$ cat src/rtl/sdu_pkg.sv
// Shared encodings for the debug unit: command opcodes, completion causes
// and the run-control state machine states.
package sdu_pkg;

  // Command opcodes carried on cmd_op; 5..7 are reserved.
  typedef enum logic [2:0] {
    OP_STEP   = 3'd0,
    OP_RUN    = 3'd1,
    OP_HALT   = 3'd2,
    OP_SET_BP = 3'd3,
    OP_CLR_BP = 3'd4
  } cmd_op_e;

  // Reasons reported on done_cause when a sequence finishes.
  typedef enum logic [1:0] {
    CAUSE_COUNT = 2'd0,
    CAUSE_BP    = 2'd1,
    CAUSE_HALT  = 2'd2,
    CAUSE_ERR   = 2'd3
  } done_cause_e;

  // Run-control states. HI/LO/CHK together form one CPU clock cycle.
  typedef enum logic [2:0] {
    ST_IDLE = 3'd0,
    ST_HI   = 3'd1,
    ST_LO   = 3'd2,
    ST_CHK  = 3'd3,
    ST_RPT  = 3'd4
  } run_state_e;

  // True when the opcode is a HALT, the only command taken while clocking.
  function automatic logic is_halt(input logic [2:0] op);
    return op == 3'(OP_HALT);
  endfunction

endpackage

$ cat src/rtl/bp_match.sv
// Combinational PC breakpoint comparator bank. Reports whether any enabled
// breakpoint equals the current PC and the lowest index that does.
module bp_match
  import sdu_pkg::*;
#(
  parameter int NUM_BP = 2
) (
  input  logic [NUM_BP-1:0][31:0] bp,
  input  logic [NUM_BP-1:0]       en,
  input  logic [31:0]             pc,
  output logic                    hit,
  output logic [1:0]              hit_idx
);

  // Scan from the top down so the lowest matching index is the one that sticks.
  always_comb begin
    hit     = 1'b0;
    hit_idx = 2'd0;
    for (int i = NUM_BP - 1; i >= 0; i--) begin
      if (en[i] && (bp[i] == pc)) begin
        hit     = 1'b1;
        hit_idx = 2'(i);
      end
    end
  end

endmodule

$ cat src/rtl/cpu_run_ctrl.sv
// CPU clock sequencer for the debug unit. Turns STEP/RUN/HALT commands into
// clk_cpu pulses (3 clk per CPU cycle), stops on PC breakpoints and reports
// why it stopped over a ready/valid completion channel.
module cpu_run_ctrl
  import sdu_pkg::*;
#(
  parameter int NUM_BP = 2,
  parameter int CNT_W  = 16
) (
  input  logic        clk,
  input  logic        rst,
  input  logic        cmd_vld,
  output logic        cmd_rdy,
  input  logic [2:0]  cmd_op,
  input  logic [31:0] cmd_arg,
  input  logic [1:0]  cmd_idx,
  input  logic [31:0] pc_chk,
  output logic        clk_cpu,
  output logic        busy,
  output logic        done_vld,
  input  logic        done_rdy,
  output logic [1:0]  done_cause,
  output logic [1:0]  done_bp,
  output logic [31:0] cyc_cnt
);

  localparam logic [2:0]       NUM_BP_L = 3'(NUM_BP);
  localparam logic [CNT_W-1:0] ONE      = {{(CNT_W-1){1'b0}}, 1'b1};

  run_state_e               state;
  logic                     idle_q;
  logic                     run_mode;
  logic                     halt_pend;
  logic [CNT_W-1:0]         remain;
  logic [NUM_BP-1:0][31:0]  bp_q;
  logic [NUM_BP-1:0]        en_q;

  logic                     bp_hit;
  logic [1:0]               bp_hit_idx;
  logic                     idx_ok;
  logic                     halt_acc;
  logic [CNT_W-1:0]         step_n;

  bp_match #(
    .NUM_BP (NUM_BP)
  ) u_bp_match (
    .bp      (bp_q),
    .en      (en_q),
    .pc      (pc_chk),
    .hit     (bp_hit),
    .hit_idx (bp_hit_idx)
  );

  // Any command is taken in IDLE; while clocking only a HALT is taken, and
  // nothing is taken while a completion is waiting to be collected.
  assign cmd_rdy  = idle_q | (busy & is_halt(cmd_op));
  assign halt_acc = cmd_vld & busy & is_halt(cmd_op);
  assign idx_ok   = {1'b0, cmd_idx} < NUM_BP_L;
  assign step_n   = (cmd_arg[CNT_W-1:0] == '0) ? ONE : cmd_arg[CNT_W-1:0];

  // Run-control FSM; every output is registered alongside its state change.
  always_ff @(posedge clk or posedge rst) begin
    if (rst) begin
      state      <= ST_IDLE;
      idle_q     <= 1'b1;
      run_mode   <= 1'b0;
      halt_pend  <= 1'b0;
      remain     <= '0;
      bp_q       <= '0;
      en_q       <= '0;
      clk_cpu    <= 1'b0;
      busy       <= 1'b0;
      done_vld   <= 1'b0;
      done_cause <= 2'd0;
      done_bp    <= 2'd0;
      cyc_cnt    <= '0;
    end else begin
      case (state)
        ST_IDLE: begin
          if (cmd_vld) begin
            case (cmd_op)
              OP_STEP: begin
                remain   <= step_n;
                run_mode <= 1'b0;
                state    <= ST_HI;
                idle_q   <= 1'b0;
                busy     <= 1'b1;
                clk_cpu  <= 1'b1;
              end
              OP_RUN: begin
                run_mode <= 1'b1;
                state    <= ST_HI;
                idle_q   <= 1'b0;
                busy     <= 1'b1;
                clk_cpu  <= 1'b1;
              end
              OP_HALT: begin
                state      <= ST_RPT;
                idle_q     <= 1'b0;
                done_vld   <= 1'b1;
                done_cause <= CAUSE_HALT;
                done_bp    <= 2'd0;
              end
              OP_SET_BP, OP_CLR_BP: begin
                if (idx_ok) begin
                  for (int i = 0; i < NUM_BP; i++) begin
                    if (cmd_idx == 2'(i)) begin
                      if (cmd_op == 3'(OP_SET_BP)) begin
                        bp_q[i] <= cmd_arg;
                        en_q[i] <= 1'b1;
                      end else begin
                        en_q[i] <= 1'b0;
                      end
                    end
                  end
                end else begin
                  state      <= ST_RPT;
                  idle_q     <= 1'b0;
                  done_vld   <= 1'b1;
                  done_cause <= CAUSE_ERR;
                  done_bp    <= 2'd0;
                end
              end
              default: begin
                state      <= ST_RPT;
                idle_q     <= 1'b0;
                done_vld   <= 1'b1;
                done_cause <= CAUSE_ERR;
                done_bp    <= 2'd0;
              end
            endcase
          end
        end

        ST_HI: begin
          state   <= ST_LO;
          clk_cpu <= 1'b0;
          cyc_cnt <= cyc_cnt + 32'd1;
          if (halt_acc) begin
            halt_pend <= 1'b1;
          end
        end

        ST_LO: begin
          state <= ST_CHK;
          if (halt_acc) begin
            halt_pend <= 1'b1;
          end
        end

        ST_CHK: begin
          if (halt_pend || halt_acc) begin
            state      <= ST_RPT;
            busy       <= 1'b0;
            done_vld   <= 1'b1;
            done_cause <= CAUSE_HALT;
            done_bp    <= 2'd0;
          end else if (bp_hit) begin
            state      <= ST_RPT;
            busy       <= 1'b0;
            done_vld   <= 1'b1;
            done_cause <= CAUSE_BP;
            done_bp    <= bp_hit_idx;
          end else if (!run_mode && (remain == ONE)) begin
            state      <= ST_RPT;
            busy       <= 1'b0;
            done_vld   <= 1'b1;
            done_cause <= CAUSE_COUNT;
            done_bp    <= 2'd0;
          end else begin
            if (!run_mode) begin
              remain <= remain - ONE;
            end
            state   <= ST_HI;
            clk_cpu <= 1'b1;
          end
        end

        ST_RPT: begin
          if (done_rdy) begin
            state     <= ST_IDLE;
            idle_q    <= 1'b1;
            done_vld  <= 1'b0;
            run_mode  <= 1'b0;
            halt_pend <= 1'b0;
          end
        end

        default: begin
          state    <= ST_IDLE;
          idle_q   <= 1'b1;
          busy     <= 1'b0;
          clk_cpu  <= 1'b0;
          done_vld <= 1'b0;
        end
      endcase
    end
  end

endmodule

$ cat config.mk
export PLATFORM = ihp-sg13g2
export DESIGN_NAME = cpu_run_ctrl
export DESIGN_NICKNAME = d
export VERILOG_FILES = /design/src/rtl/sdu_pkg.sv /design/src/rtl/bp_match.sv /design/src/rtl/cpu_run_ctrl.sv
export SDC_FILE = /design/constraint.sdc
export NUM_CORES = 1
export LEC_CHECK = 0
export BUFFER_PORTS_ARGS = -buffer_cell sg13g2_buf_4
export CAP_MARGIN = 20
export CORE_MARGIN = 20
export CORE_UTILIZATION = 51
export DETAILED_ROUTE_END_ITERATION = 8
export PLACE_DENSITY = 0.89
export SYNTH_ARGS = -nofsm -noshare
export SYNTH_HDL_FRONTEND = slang
export SYNTH_SLANG_ARGS = --single-unit
$ cat constraint.sdc
create_clock -name clk -period 2.9 [get_ports clk]
set_input_delay 0.58 -clock clk [delete_from_list [all_inputs] [get_ports clk]]
set_output_delay 0.58 -clock clk [all_outputs]
set_load 0.005 [all_outputs]
==> metrics.txt, run 1 <==
# TYPE chip_impl_metric gauge
chip_impl_info{name="status",value="finished, violations left"} 1
chip_impl_info{name="violations_in_the_final_reports",value="fanout limit"} 1
chip_impl_metric{name="ant_nets",unit=""} 0
chip_impl_metric{name="timing.reg2reg.setup_slack",unit="ps"} 980
chip_impl_metric{name="p_switching",unit="mW"} 1.15
chip_impl_metric{name="grt_remaining_overflow",unit=""} 0
chip_impl_metric{name="syn_nets",unit=""} 651
chip_impl_metric{name="detail_route.first_pass.iterations",unit=""} 4
chip_impl_metric{name="drt_wl_total",unit="um"} 23300
chip_impl_metric{name="ctsHoldBuffers",unit=""} 0
chip_impl_metric{name="finalSetupTns",unit="ps"} 0
chip_impl_metric{name="antennaDiodeCount",unit=""} 0
chip_impl_metric{name="clk_latency",unit="ps"} 370
chip_impl_metric{name="drv_slew",unit=""} 0
chip_impl_info{name="cp-start-kind",value="input port"} 1
chip_impl_info{name="tritoncts",value="done"} 1
chip_impl_metric{name="cp_data_required_time",unit="ps"} 3140
chip_impl_metric{name="synth.yosys.seq_area_share",unit="%"} 53.8
chip_impl_metric{name="numPortBuffers",unit=""} 111
chip_impl_metric{name="netlist_area",unit="mm^2"} 0.0115
chip_impl_metric{name="fillers",unit=""} 887
chip_impl_info{name="r2r_start",value="state[0]"} 1
chip_impl_info{name="rsz0062_at_grt",value="no"} 1
chip_impl_info{name="critical_path.top_delay_family",value="simple AND/OR/NAND/NOR gates"} 1
chip_impl_metric{name="synth-seq-cells",unit=""} 126
chip_impl_metric{name="crit_cells",unit=""} 9
chip_impl_metric{name="post_route_cells_drive_above_1_share",unit="%"} 22.6
chip_impl_metric{name="grt_pass1_vias",unit=""} 5115
chip_impl_metric{name="arrival",unit="ps"} 2260
chip_impl_metric{name="path_buf_inv",unit=""} 3
chip_impl_metric{name="syn_avg_cell_area",unit="um^2"} 19.8
chip_impl_metric{name="clock_skew",unit="ps"} 11.4
chip_impl_metric{name="max_freq",unit="MHz"} 494
chip_impl_metric{name="leakage",unit="nW"} 567
chip_impl_metric{name="min_period_over_period",unit="%"} 69.8
chip_impl_metric{name="cts.path.max_buffers",unit=""} 3
chip_impl_info{name="cts.root.buffer_cell",value="buf_8"} 1
chip_impl_metric{name="clock_sink_count",unit=""} 126
chip_impl_metric{name="finalCoreUtilization",unit="%"} 68.0
chip_impl_metric{name="time_the_worst_path_needs_with_i_o_delays_and_setup",unit="ps"} 2020
chip_impl_info{name="end_kind",value="flop"} 1
chip_impl_metric{name="crit_path_max_fanout",unit=""} 8
chip_impl_metric{name="drt-vias-per-instance",unit=""} 6.46
chip_impl_metric{name="cp_slowest_stage_delay",unit="ps"} 270
chip_impl_metric{name="postPlaceCellArea",unit="mm^2"} 0.0131
chip_impl_metric{name="final_hpwl_from_detailed_placement",unit="um"} 18000
chip_impl_metric{name="tapcell.inserted",unit=""} 0
chip_impl_metric{name="drv_fanout",unit=""} 1
chip_impl_metric{name="dr_wl_metal3",unit="um"} 10300
chip_impl_metric{name="floorplan.io_pins",unit=""} 113
chip_impl_info{name="hold_path_class",value="flop to flop"} 1
chip_impl_metric{name="internal_power",unit="mW"} 4.70
chip_impl_metric{name="row_count",unit=""} 38
chip_impl_metric{name="max_slew_margin",unit="%"} 86.2
chip_impl_info{name="critical_path.slowest_cell",value="nor4_1"} 1
chip_impl_metric{name="numCtsBuffers",unit=""} 49
chip_impl_info{name="critical_path_class",value="input port to flop"} 1
chip_impl_metric{name="clk_pin_slew",unit="ps"} 20
chip_impl_metric{name="drt_iter0_drc",unit=""} 271
chip_impl_metric{name="floorplan.core_area",unit="mm^2"} 0.0215
chip_impl_metric{name="detailroute.wirelength.metal4",unit="um"} 764
chip_impl_metric{name="wl_per_cell",unit="um"} 30.6
chip_impl_metric{name="die_w",unit="um"} 190
chip_impl_metric{name="final_nets",unit=""} 835
chip_impl_metric{name="setup_viol",unit=""} 0
chip_impl_info{name="cp-startpoint",value="cmd_op[1]"} 1
chip_impl_metric{name="die-height",unit="um"} 190
chip_impl_metric{name="yosys.cell_types.count",unit=""} 37
chip_impl_metric{name="drt_drc_violations_left",unit=""} 0
chip_impl_metric{name="synthCells",unit=""} 578
chip_impl_metric{name="number_of_endpoints_with_negative_hold_slack_in_the_final_report",unit=""} 0
chip_impl_metric{name="power",unit="mW"} 5.85
chip_impl_metric{name="max_slew.worst_pin.slew",unit="ps"} 345
chip_impl_metric{name="stdcell_area",unit="mm^2"} 0.0146
chip_impl_metric{name="gp_congestion",unit=""} 0.549
chip_impl_metric{name="fp.dieArea",unit="mm^2"} 0.0361
chip_impl_metric{name="dr_vias",unit=""} 4919
chip_impl_metric{name="htree_levels",unit=""} 5
chip_impl_metric{name="grt.total_usage",unit="%"} 8.75
chip_impl_metric{name="wl_metal2",unit="um"} 12300
chip_impl_metric{name="cts_resized",unit=""} 0
chip_impl_info{name="critical_path_cell_by_cell",value="buf_4 -> nor2b_2 -> a22oi_1 -> nor4_1 -> nand2_1 -> nor3_1 -> buf_2 -> buf_1 -> mux2_1"} 1
chip_impl_metric{name="area_growth_from_synthesis_to_layout",unit="%"} 27.7
chip_impl_metric{name="pwr-share-seq",unit="%"} 49.4
chip_impl_info{name="crit_end",value="bp_q[35]"} 1
chip_impl_metric{name="antenna_found_initial",unit=""} 0
chip_impl_metric{name="finish.cell_count_without_fillers",unit=""} 762
chip_impl_metric{name="pwr-share-clk",unit="%"} 39.0
chip_impl_metric{name="grt_start_max_net_pins",unit=""} 17
chip_impl_metric{name="irDropWorstVdd",unit="mV"} 3.82
chip_impl_metric{name="power_frac_comb",unit="%"} 11.6
chip_impl_metric{name="reg2regPathDepth",unit=""} 7
chip_impl_info{name="synth_flop_cell",value="dfrbpq_1"} 1
chip_impl_metric{name="synthesis.yosys.warnings",unit=""} 1
chip_impl_metric{name="power_density_over_cell_area",unit="mW/mm^2"} 400
chip_impl_metric{name="cts_setup_buffers",unit=""} 0
chip_impl_metric{name="power.switching_fraction",unit="%"} 19.6
chip_impl_metric{name="grt_first_pass_wirelength",unit="um"} 35900
chip_impl_metric{name="initial_core_util",unit="%"} 53.3
chip_impl_info{name="regToRegEndpoint",value="bp_q[35]"} 1
chip_impl_metric{name="place.detailed.instances",unit=""} 711
chip_impl_metric{name="drv.max_cap_violation_count",unit=""} 0
==> placed cells by master (no fill, tap or decap), types with 2 or more instances in the layout <==
cell,synthesis,final
nor2_2,2,2
a21o_1,5,5
dfrbpq_1,126,126
a22oi_1,17,17
a21oi_1,10,10
nand4_1,17,17
inv_1,21,22
xor2_1,40,40
nor3_2,2,2
and2_1,7,7
nor4_1,15,15
xnor2_1,56,56
and4_1,6,6
buf_8,2,33
buf_4,4,111
nand2b_1,7,7
buf_1,5,41
buf_16,1,16
or2_1,2,2
nor2_1,33,33
nand3_1,30,30
nor3_1,13,13
o21ai_1,28,28
mux2_1,65,65
nand2_1,36,36
nor2b_1,9,9
buf_2,9,2
==> power by group through the flow <==
stage / logic (mW) / clock network (mW) / registers, mW
detailed placement: 0.665 / 0 / 2.91
global route: 0.743 / 2.39 / 2.91
CTS: 0.677 / 2.29 / 2.89
finish: 0.676 / 2.28 / 2.89
floorplan: 0.455 / 0 / 2.86
global placement: 0.646 / 0 / 2.89
==> synth_stat cells, types with 6 or more instances <==
cell	count	area share, %
nor2_1	33	2.1
and2_1	7	0.55
buf_2	9	0.71
inv_1	21	1.0
nor3_1	13	1.0
nand2_1	36	2.3
xnor2_1	56	7.1
nand2b_1	7	0.55
and4_1	6	0.76
dfrbpq_1	126	54
nor4_1	15	1.4
o21ai_1	28	2.2
xor2_1	40	5.1
nand3_1	30	2.4
nor2b_1	9	0.71
mux2_1	65	10
a21oi_1	10	0.79
a22oi_1	17	1.6
nand4_1	17	1.6
==> per-stage QoR <==
step                setup WS, ps  hold slack (ps)
floorplan                   1010              268
global placement             617              273
detailed placement           464              275
CTS                          879              282
global route                 697              291
finish                       876              278
==> state kept, by name (all words and copies together), names as in the netlist <==
register / cells
done_vld: 1
remain: 16
done_cause: 2
bp_q: 64
done_bp: 1
run_mode: 1
halt_pend: 1
idle_q: 1
cyc_cnt: 32
busy: 1
state: 3
en_q: 2
clk_cpu: 1
==> per-layer routing <==
layer   track usage, %  vias up  share of wire [%]
Metal4           0.210        0                3.3
Metal2            22.1     2290                 53
Metal1               -     2493                  -
Metal3            13.6      136                 44
Metal5               0        -                  0
==> worst min path at each step <==
stage	from	endpoint	slack, ps	depth (start not counted)
after global routing	cyc_cnt[31]	cyc_cnt[31]	290	1
final	cyc_cnt[31]	cyc_cnt[31]	280	1
after detailed placement	cyc_cnt[31]	cyc_cnt[31]	280	1
after global placement	cyc_cnt[31]	cyc_cnt[31]	270	1
after floorplan	cyc_cnt[31]	cyc_cnt[31]	270	1
after CTS	cyc_cnt[31]	cyc_cnt[31]	280	1
==> layout make-up <==
cell class | count | area [um^2] | share of cell area, %
Clock inverter | 2 | 10.9 | 0.0744
Multi-Input combinational cell | 409 | 4900 | 33.5
Sequential cell | 126 | 6170 | 42.2
Inverter | 21 | 116 | 0.793
Timing Repair Buffer | 154 | 1930 | 13.2
Tie cell | 1 | 7.26 | 0.0496
Clock buffer | 49 | 1500 | 10.3
==> cell families after synthesis <==
group,after synthesis,synth area share (%)
muxes,65,10.3
buffers and inverters,42,3.34
xor gates and xnor gates,96,12.2
AOI/OAI and AO/OA,61,5.30
DFF,126,53.8
other,1,0.0633
and+or+nand+nor,187,15.0
Power figures use the tool's default switching activity.
==> inputs of run 2 (changes only) <==
--- a/config.mk
+++ b/config.mk
@@ -5,10 +5,11 @@
 export SDC_FILE = /design/constraint.sdc
 export NUM_CORES = 1
 export LEC_CHECK = 0
+export ABC_AREA = 1
 export BUFFER_PORTS_ARGS = -buffer_cell sg13g2_buf_4
 export CAP_MARGIN = 20
 export CORE_MARGIN = 20
-export CORE_UTILIZATION = 51
+export CORE_UTILIZATION = 52
 export DETAILED_ROUTE_END_ITERATION = 8
 export PLACE_DENSITY = 0.89
 export SYNTH_ARGS = -nofsm -noshare
==> constraint.sdc (replaced) <==
create_clock -name clk -period 1.7 [get_ports clk]
set_input_delay 0.34 -clock clk [delete_from_list [all_inputs] [get_ports clk]]
set_output_delay 0.34 -clock clk [all_outputs]
set_load 0.005 [all_outputs]
==> run 2 against run 1 <==
Sequential share of layout area fell by 3.7 points. The flow still finishes with violations (fanout limit). Largest cell class unchanged. Synthesized cell count is 55% higher. Non-clock buffer count grew 30. Register-to-register slack worse by 860 ps.
==> metrics.txt, run 2 <==
# TYPE chip_impl_metric gauge
chip_impl_metric{name="leakage",unit="nW"} 596
chip_impl_metric{name="drt_wl_total",unit="um"} 28400
chip_impl_metric{name="grt_first_pass_wirelength",unit="um"} 42900
chip_impl_metric{name="clock_skew",unit="ps"} 14.2
chip_impl_info{name="yosys.area.top_type",value="dfrbpq_1"} 1
chip_impl_info{name="largest_register",value="bp_q"} 1
chip_impl_metric{name="cts.path.max_buffers",unit=""} 3
chip_impl_info{name="cts.root.buffer_cell",value="buf_8"} 1
chip_impl_metric{name="power",unit="mW"} 10.6
chip_impl_metric{name="grt_remaining_overflow",unit=""} 0
chip_impl_metric{name="grt_pass1_vias",unit=""} 6402
chip_impl_metric{name="syn_avg_cell_area",unit="um^2"} 14.1
chip_impl_metric{name="dr_wl_metal3",unit="um"} 12100
chip_impl_metric{name="drv.max_cap_violation_count",unit=""} 0
chip_impl_metric{name="irDropWorstVdd",unit="mV"} 6.59
chip_impl_metric{name="gp_congestion",unit=""} 0.526
chip_impl_metric{name="detailroute.wirelength.metal4",unit="um"} 1520
chip_impl_info{name="critical_path.top_delay_family",value="simple AND/OR/NAND/NOR gates"} 1
chip_impl_metric{name="yosys.cell_types.count",unit=""} 32
chip_impl_metric{name="finalCoreUtilization",unit="%"} 68.2
chip_impl_metric{name="area_growth_from_synthesis_to_layout",unit="%"} 27.1
chip_impl_metric{name="syn_nets",unit=""} 970
chip_impl_metric{name="netlist.area_leader.share",unit="%"} 48.9
chip_impl_info{name="synth_top_cells_by_count",value="nand2_1, nor2_1, dfrbpq_1"} 1
chip_impl_info{name="violations_in_the_final_reports",value="fanout limit"} 1
chip_impl_metric{name="detail_route.first_pass.iterations",unit=""} 5
chip_impl_metric{name="grt.total_usage",unit="%"} 9.67
chip_impl_metric{name="synth-seq-cells",unit=""} 126
chip_impl_metric{name="final_nets",unit=""} 1178
chip_impl_metric{name="cp_slowest_stage_delay",unit="ps"} 190
chip_impl_metric{name="clock_sink_count",unit=""} 126
chip_impl_metric{name="netlist_area",unit="mm^2"} 0.0126
chip_impl_metric{name="setup_viol",unit=""} 0
chip_impl_info{name="post_synth_main_area_contributors",value="dfrbpq_1, nand2_1, nor2_1"} 1
chip_impl_info{name="most_frequent_cells_in_the_layout",value="nand2_1, nor2_1, dfrbpq_1"} 1
chip_impl_metric{name="numPortBuffers",unit=""} 111
chip_impl_info{name="end_kind",value="flop"} 1
chip_impl_metric{name="synthCells",unit=""} 897
chip_impl_metric{name="max_ffs_per_register",unit=""} 64
chip_impl_metric{name="timing.reg2reg.setup_slack",unit="ps"} 120
chip_impl_metric{name="stdcell_area",unit="mm^2"} 0.0160
chip_impl_info{name="hold_path_end",value="bp_q[55]"} 1
chip_impl_metric{name="pwr-share-clk",unit="%"} 36.9
chip_impl_metric{name="antennaDiodeCount",unit=""} 0
chip_impl_metric{name="p_switching",unit="mW"} 2.39
chip_impl_metric{name="reg2regPathDepth",unit=""} 11
chip_impl_metric{name="pwr-share-seq",unit="%"} 47.3
chip_impl_info{name="worstHoldStart",value="cmd_arg[23]"} 1
chip_impl_metric{name="floorplan.io_pins",unit=""} 113
chip_impl_info{name="critical_path_class",value="flop to flop"} 1
chip_impl_metric{name="time_the_worst_path_needs_with_i_o_delays_and_setup",unit="ps"} 1580
chip_impl_metric{name="die_w",unit="um"} 196
chip_impl_info{name="hold_path_class",value="input port to flop"} 1
chip_impl_metric{name="tapcell.inserted",unit=""} 0
chip_impl_metric{name="clk_latency",unit="ps"} 370
chip_impl_metric{name="fp.dieArea",unit="mm^2"} 0.0383
chip_impl_metric{name="path_buf_inv",unit=""} 1
chip_impl_metric{name="drv_fanout",unit=""} 1
chip_impl_metric{name="max_freq",unit="MHz"} 631
chip_impl_metric{name="drt-vias-per-instance",unit=""} 5.92
chip_impl_metric{name="wl_metal2",unit="um"} 14800
chip_impl_metric{name="ant_nets",unit=""} 0
chip_impl_metric{name="final_hpwl_from_detailed_placement",unit="um"} 21900
chip_impl_metric{name="dr_vias",unit=""} 6544
chip_impl_metric{name="synth.yosys.seq_area_share",unit="%"} 48.9
chip_impl_info{name="worst_path_most_repeated_cell",value="nand2_1"} 1
chip_impl_metric{name="min_period_over_period",unit="%"} 93.2
chip_impl_metric{name="antenna_found_initial",unit=""} 0
chip_impl_metric{name="power_frac_comb",unit="%"} 15.8
chip_impl_metric{name="drv_slew",unit=""} 0
chip_impl_info{name="rsz0062_at_grt",value="no"} 1
chip_impl_metric{name="finalSetupTns",unit="ps"} 0
chip_impl_metric{name="internal_power",unit="mW"} 8.22
chip_impl_metric{name="die-height",unit="um"} 196
chip_impl_metric{name="synthesis.yosys.warnings",unit=""} 1
chip_impl_metric{name="drt_iter0_drc",unit=""} 406
chip_impl_metric{name="arrival",unit="ps"} 1830
chip_impl_info{name="largestRegisters",value="bp_q: 64 flops, cyc_cnt: 32 flops, remain: 16 flops"} 1
chip_impl_metric{name="max_slew.worst_pin.slew",unit="ps"} 242
chip_impl_info{name="synth_flop_cell",value="dfrbpq_1"} 1
chip_impl_metric{name="power.switching_fraction",unit="%"} 22.5
chip_impl_info{name="yosysMostFrequentCell",value="nand2_1"} 1
chip_impl_info{name="regToRegEndpoint",value="done_cause[0]"} 1
chip_impl_metric{name="initial_core_util",unit="%"} 53.6
chip_impl_metric{name="instance_count_along_the_most_critical_hold_path",unit=""} 3
chip_impl_info{name="tritoncts",value="done"} 1
chip_impl_info{name="critical_path.slowest_cell",value="nand3_1"} 1
chip_impl_metric{name="post_route_cells_drive_above_1_share",unit="%"} 19.3
chip_impl_metric{name="drt_drc_violations_left",unit=""} 0
chip_impl_info{name="critical_path_cell_by_cell",value="xor2_1 -> nor3_1 -> nand2_1 -> nor2b_1 -> nand3_1 -> buf_1 -> nand3_1 -> nand2_1 -> nor2_2 -> nand2_1 -> o21ai_1"} 1
chip_impl_metric{name="clk_pin_slew",unit="ps"} 20
chip_impl_info{name="cp-start-kind",value="flop"} 1
chip_impl_metric{name="crit_path_max_fanout",unit=""} 6
chip_impl_metric{name="ctsHoldBuffers",unit=""} 0
chip_impl_metric{name="row_count",unit=""} 40
chip_impl_info{name="layout_commonest_cell",value="nand2_1"} 1
chip_impl_metric{name="power_density_over_cell_area",unit="mW/mm^2"} 662
chip_impl_metric{name="postPlaceCellArea",unit="mm^2"} 0.0145
chip_impl_metric{name="grt_start_max_net_pins",unit=""} 17
chip_impl_metric{name="cp_data_required_time",unit="ps"} 1940
chip_impl_metric{name="wl_per_cell",unit="um"} 25.7
chip_impl_info{name="r2r_start",value="bp_q[47]"} 1
chip_impl_info{name="status",value="finished, violations left"} 1
chip_impl_metric{name="htree_levels",unit=""} 5
chip_impl_metric{name="max_slew_margin",unit="%"} 90.4
chip_impl_metric{name="number_of_endpoints_with_negative_hold_slack_in_the_final_report",unit=""} 0
chip_impl_metric{name="numCtsBuffers",unit=""} 49
chip_impl_metric{name="floorplan.core_area",unit="mm^2"} 0.0235
run 2: logic make-up after synthesis:
| logic type | after synthesis | synth area share [%] |
|---|---|---|
| DFF | 126 | 48.9 |
| AOI/OAI and AO/OA | 126 | 9.32 |
| other | 1 | 0.0575 |
| xor gates and xnor gates | 40 | 4.60 |
| buffers and inverters | 150 | 7.90 |
| and+or+nand+nor | 454 | 29.2 |
run 2: worst max-delay path by stage:
stage | cells past startpoint | from | to | slack, ps
global placement | 14 | pc_chk[1] | done_cause[1] | 20
floorplan | 1 | rst | bp_q[0] | 50
global route | 8 | state[0] | remain[4] | 10
CTS | 12 | state[1] | bp_q[25] | 130
detailed placement | 14 | pc_chk[1] | done_cause[1] | -20
finish | 11 | bp_q[47] | done_cause[0] | 120
run 2: area by class of cell:
class	instances	area (um^2)
fillers	1077	7480
flip-flops and latches	126	6170
multi-input cells	620	5450
repair buffers	184	2210
clock buffers	49	1500
inverters	123	682
clock inverters	2	10.9
tie cells	1	7.26
run 2: what timing repair did:
action                                  CTS  global route
setup buffers                             0             6
endpoints found under the setup margin    0            28
gates resized for setup                   0             3
run 2: per-layer routing:
layer	GRT usage, %	vias up	share of wire, %
Metal3	14.8	232	42
Metal5	0	-	0.021
Metal2	24.7	2958	52
Metal1	-	3352	-
Metal4	0.380	2	5.3
run 2: power groups by stage:
stage	Clock (mW)	Sequential (mW)	Combinational, mW
floorplan	0	4.96	1.09
global placement	0	5.03	1.54
detailed placement	0	5.04	1.61
CTS	3.90	5.02	1.63
global route	4.07	5.06	1.85
finish	3.92	5.02	1.67
run 2: worst register-to-register path: cells and delay by family, from the launching register on:
kind | cells | stage delay (ps)
buf+inv | 1 | 130
xor+xnor | 1 | 120
simple gates | 8 | 990
compound gates | 1 | 40
flops | 1 | 180
run 2: through the flow:
| step | std cells | setup slack, ps | hold WS, ps |
|---|---|---|---|
| 2_1_floorplan | 897 | 48.1 | 267 |
| 3_3_place_gp | 1048 | 16.3 | 275 |
| 3_5_place_dp | 1048 | -24.8 | 278 |
| 4_1_cts | 1099 | 130 | 151 |
| 5_1_grt | 1105 | 12.1 | 128 |
| 6_report | 1105 | 115 | 162 |
==> inputs of run 3 (changes only) <==
--- a/config.mk
+++ b/config.mk
@@ -14,4 +14,5 @@
 export PLACE_DENSITY = 0.89
 export SYNTH_ARGS = -nofsm -noshare
 export SYNTH_HDL_FRONTEND = slang
+export SYNTH_HIERARCHICAL = 1
 export SYNTH_SLANG_ARGS = --single-unit
==> run 3 against run 2 <==
The flow still finishes with violations (fanout limit). Critical endpoint is now bp_q[57]. Sequential power about the same. Clock power decreased by 1%. Largest cell class unchanged. Via count increased by 1.5%. Non-clock buffer count decreased by 4.
==> metrics.txt, run 3 <==
# TYPE chip_impl_metric gauge
chip_impl_metric{name="drt_iter0_drc",unit=""} 427
chip_impl_metric{name="htree_levels",unit=""} 5
chip_impl_metric{name="die-height",unit="um"} 197
chip_impl_metric{name="cp_slowest_stage_delay",unit="ps"} 210
chip_impl_metric{name="cts_setup_buffers",unit=""} 0
chip_impl_metric{name="finalSetupTns",unit="ps"} 0
chip_impl_metric{name="tapcell.inserted",unit=""} 0
chip_impl_info{name="yosysMostFrequentCell",value="nand2_1"} 1
chip_impl_metric{name="cts_resized",unit=""} 0
chip_impl_metric{name="path_buf_inv",unit=""} 3
chip_impl_metric{name="yosys.cell_types.count",unit=""} 29
chip_impl_info{name="worstHoldStart",value="done_rdy"} 1
chip_impl_metric{name="setup_viol",unit=""} 0
chip_impl_metric{name="arrival",unit="ps"} 1780
chip_impl_info{name="global_route.peak_usage_layer",value="Metal2"} 1
chip_impl_metric{name="grtUsagemetal4",unit="%"} 0.353
chip_impl_metric{name="cts.path.max_buffers",unit=""} 3
chip_impl_metric{name="power",unit="mW"} 10.5
chip_impl_info{name="most_frequent_cells_in_the_layout",value="nand2_1, nor2_1, dfrbpq_1"} 1
chip_impl_metric{name="fp.dieArea",unit="mm^2"} 0.0390
chip_impl_metric{name="die_w",unit="um"} 197
chip_impl_metric{name="netlist.area_leader.share",unit="%"} 48.3
chip_impl_metric{name="ctsHoldBuffers",unit=""} 0
chip_impl_info{name="largest_register",value="bp_q"} 1
chip_impl_metric{name="metal2_usage",unit="%"} 24.3
chip_impl_metric{name="leakage",unit="nW"} 599
chip_impl_info{name="yosys.area.top_type",value="dfrbpq_1"} 1
chip_impl_metric{name="grt_start_max_net_pins",unit=""} 17
chip_impl_metric{name="grt_first_pass_wirelength",unit="um"} 43300
chip_impl_metric{name="time_the_worst_path_needs_with_i_o_delays_and_setup",unit="ps"} 1550
chip_impl_metric{name="drt-vias-per-instance",unit=""} 5.79
chip_impl_metric{name="post_route_cells_drive_above_1_share",unit="%"} 20.0
chip_impl_metric{name="final_hpwl_from_detailed_placement",unit="um"} 21600
chip_impl_metric{name="synthCells",unit=""} 939
chip_impl_info{name="critical_path_cell_by_cell",value="nor2_2 -> nand2_1 -> inv_1 -> nand2_2 -> nor4_1 -> nand2_1 -> buf_2 -> buf_1 -> o21ai_1"} 1
chip_impl_metric{name="drv_fanout",unit=""} 1
chip_impl_metric{name="clock_skew",unit="ps"} 9.90
chip_impl_info{name="synth_top_cells_by_count",value="nand2_1, nor2_1, dfrbpq_1"} 1
chip_impl_info{name="tritoncts",value="done"} 1
chip_impl_metric{name="netlist_area",unit="mm^2"} 0.0129
chip_impl_info{name="critical_path.top_delay_family",value="simple AND/OR/NAND/NOR gates"} 1
chip_impl_metric{name="use_metal3",unit="%"} 14.7
chip_impl_metric{name="grt_remaining_overflow",unit=""} 0
chip_impl_info{name="post_synth_main_area_contributors",value="dfrbpq_1, nand2_1, nor2_1"} 1
chip_impl_metric{name="initial_core_util",unit="%"} 54.3
chip_impl_info{name="status",value="finished, violations left"} 1
chip_impl_info{name="worst_path_most_repeated_cell",value="nand2_1"} 1
chip_impl_metric{name="drt_drc_violations_left",unit=""} 0
chip_impl_metric{name="detail_route.first_pass.iterations",unit=""} 5
chip_impl_metric{name="clk_latency",unit="ps"} 370
chip_impl_info{name="regToRegEndpoint",value="bp_q[57]"} 1
chip_impl_metric{name="syn_avg_cell_area",unit="um^2"} 13.7
chip_impl_metric{name="numCtsBuffers",unit=""} 49
chip_impl_metric{name="antenna_found_initial",unit=""} 0
chip_impl_metric{name="antennaDiodeCount",unit=""} 0
chip_impl_metric{name="min_period_over_period",unit="%"} 91.1
chip_impl_metric{name="clock_sink_count",unit=""} 127
chip_impl_info{name="end_kind",value="flop"} 1
chip_impl_metric{name="max_ffs_per_register",unit=""} 64
chip_impl_metric{name="drv_slew",unit=""} 0
chip_impl_metric{name="gp_congestion",unit=""} 0.520
chip_impl_info{name="cts.root.buffer_cell",value="buf_8"} 1
chip_impl_metric{name="max_slew_margin",unit="%"} 88.4
chip_impl_metric{name="finalCoreUtilization",unit="%"} 68.7
chip_impl_metric{name="ant_nets",unit=""} 0
chip_impl_metric{name="floorplan.io_pins",unit=""} 113
chip_impl_info{name="layout_commonest_cell",value="nand2_1"} 1
chip_impl_metric{name="reg2regPathDepth",unit=""} 9
chip_impl_metric{name="max_slew.worst_pin.slew",unit="ps"} 292
chip_impl_metric{name="numPortBuffers",unit=""} 112
chip_impl_metric{name="grt_pass1_vias",unit=""} 6670
chip_impl_metric{name="instance_count_along_the_most_critical_hold_path",unit=""} 2
chip_impl_metric{name="area_growth_from_synthesis_to_layout",unit="%"} 26.5
chip_impl_metric{name="grt.total_usage",unit="%"} 9.56
chip_impl_info{name="critical_path_class",value="flop to flop"} 1
chip_impl_metric{name="crit_path_max_fanout",unit=""} 8
chip_impl_metric{name="synthesis.yosys.warnings",unit=""} 4
chip_impl_metric{name="number_of_endpoints_with_negative_hold_slack_in_the_final_report",unit=""} 0
chip_impl_metric{name="drv.max_cap_violation_count",unit=""} 0
chip_impl_metric{name="cp_data_required_time",unit="ps"} 1930
chip_impl_metric{name="place.detailed.instances",unit=""} 1096
chip_impl_metric{name="syn_nets",unit=""} 1012
chip_impl_info{name="hold_path_class",value="input port to flop"} 1
chip_impl_metric{name="synth-seq-cells",unit=""} 127
chip_impl_metric{name="whs",unit="ps"} 147
chip_impl_metric{name="finish.cell_count_without_fillers",unit=""} 1146
chip_impl_info{name="synth_flop_cell",value="dfrbpq_1"} 1
chip_impl_metric{name="power_density_over_cell_area",unit="mW/mm^2"} 644
chip_impl_metric{name="floorplan.core_area",unit="mm^2"} 0.0237
chip_impl_info{name="hold_path_end",value="halt_pend"} 1
chip_impl_metric{name="drt_wl_total",unit="um"} 27600
chip_impl_metric{name="dr_vias",unit=""} 6639
chip_impl_metric{name="timing.reg2reg.setup_slack",unit="ps"} 150
chip_impl_metric{name="irDropWorstVdd",unit="mV"} 19.0
chip_impl_metric{name="synth.yosys.seq_area_share",unit="%"} 48.3
chip_impl_metric{name="max_freq",unit="MHz"} 646
chip_impl_metric{name="final_nets",unit=""} 1220
chip_impl_info{name="r2r_start",value="state[1]"} 1
chip_impl_metric{name="clk_pin_slew",unit="ps"} 20
chip_impl_metric{name="fillers",unit=""} 1076
chip_impl_metric{name="wl_per_cell",unit="um"} 24.1
chip_impl_metric{name="row_count",unit=""} 40
chip_impl_info{name="largestRegisters",value="bp_q: 64 flops, cyc_cnt: 32 flops, remain: 16 flops"} 1
chip_impl_info{name="cp-start-kind",value="flop"} 1
chip_impl_info{name="critical_path.slowest_cell",value="dfrbpq_1"} 1
chip_impl_info{name="violations_in_the_final_reports",value="fanout limit"} 1
==> run 3: area by class of cell <==
class | instances | area (um^2) | share of cell area [%]
clock buffers | 49 | 1500 | 9.23
clock inverters | 1 | 5.44 | 0.0334
inverters | 152 | 907 | 5.57
multi-input cells | 636 | 5490 | 33.7
flip-flops and latches | 127 | 6220 | 38.2
tie cells | 1 | 7.26 | 0.0445
repair buffers | 180 | 2160 | 13.3
==> run 3: power by group <==
group | total, mW | internal (mW) | switching (mW)
registers | 5.02 | 4.76 | 0.267
clock network | 3.88 | 2.78 | 1.09
logic | 1.59 | 0.676 | 0.914
total | 10.5 | 8.22 | 2.28
==> run 3: metrics by stage <==
| step | setup WS, ps | area [um^2] |
|---|---|---|
| after floorplan | 39.8 | 12900 |
| after global placement | 10.8 | 14800 |
| after detailed placement | -42.3 | 14800 |
| after CTS | 120 | 16300 |
| after global routing | -6.30 | 16300 |
| final | 151 | 16300 |
==> run 3: cell families (layout without fill, tap and decap cells) <==
family          Yosys count  in the layout  share of synthesized area, %
buf+inv                 175            382                          9.24
xor+xnor                 38             38                          4.28
simple gates            457            457                          28.0
other cells               1              1                        0.0563
flops                   127            127                          48.3
compound gates          141            141                          10.1
==> run 3: worst max-delay path by stage <==
| stage | start | to | slack (ps) | cells past startpoint |
|---|---|---|---|---|
| after global placement | pc_chk[25] | done_cause[1] | 10 | 16 |
| after CTS | state[1] | bp_q[3] | 120 | 10 |
| final | state[1] | bp_q[57] | 150 | 9 |
| after detailed placement | pc_chk[1] | done_cause[1] | -40 | 17 |
| after global routing | bp_q[10] | done_cause[0] | -6 | 16 |
| after floorplan | rst | bp_q[0] | 40 | 1 |
==> run 3: per-layer routing <==
layer / share of wire (%) / vias to the layer above / wire length (um)
Metal1: - / 3439 / -
Metal2: 52 / 2935 / 14400
Metal3: 42 / 259 / 11700
Metal4: 5.6 / 6 / 1550
Metal5: 0.014 / - / 4
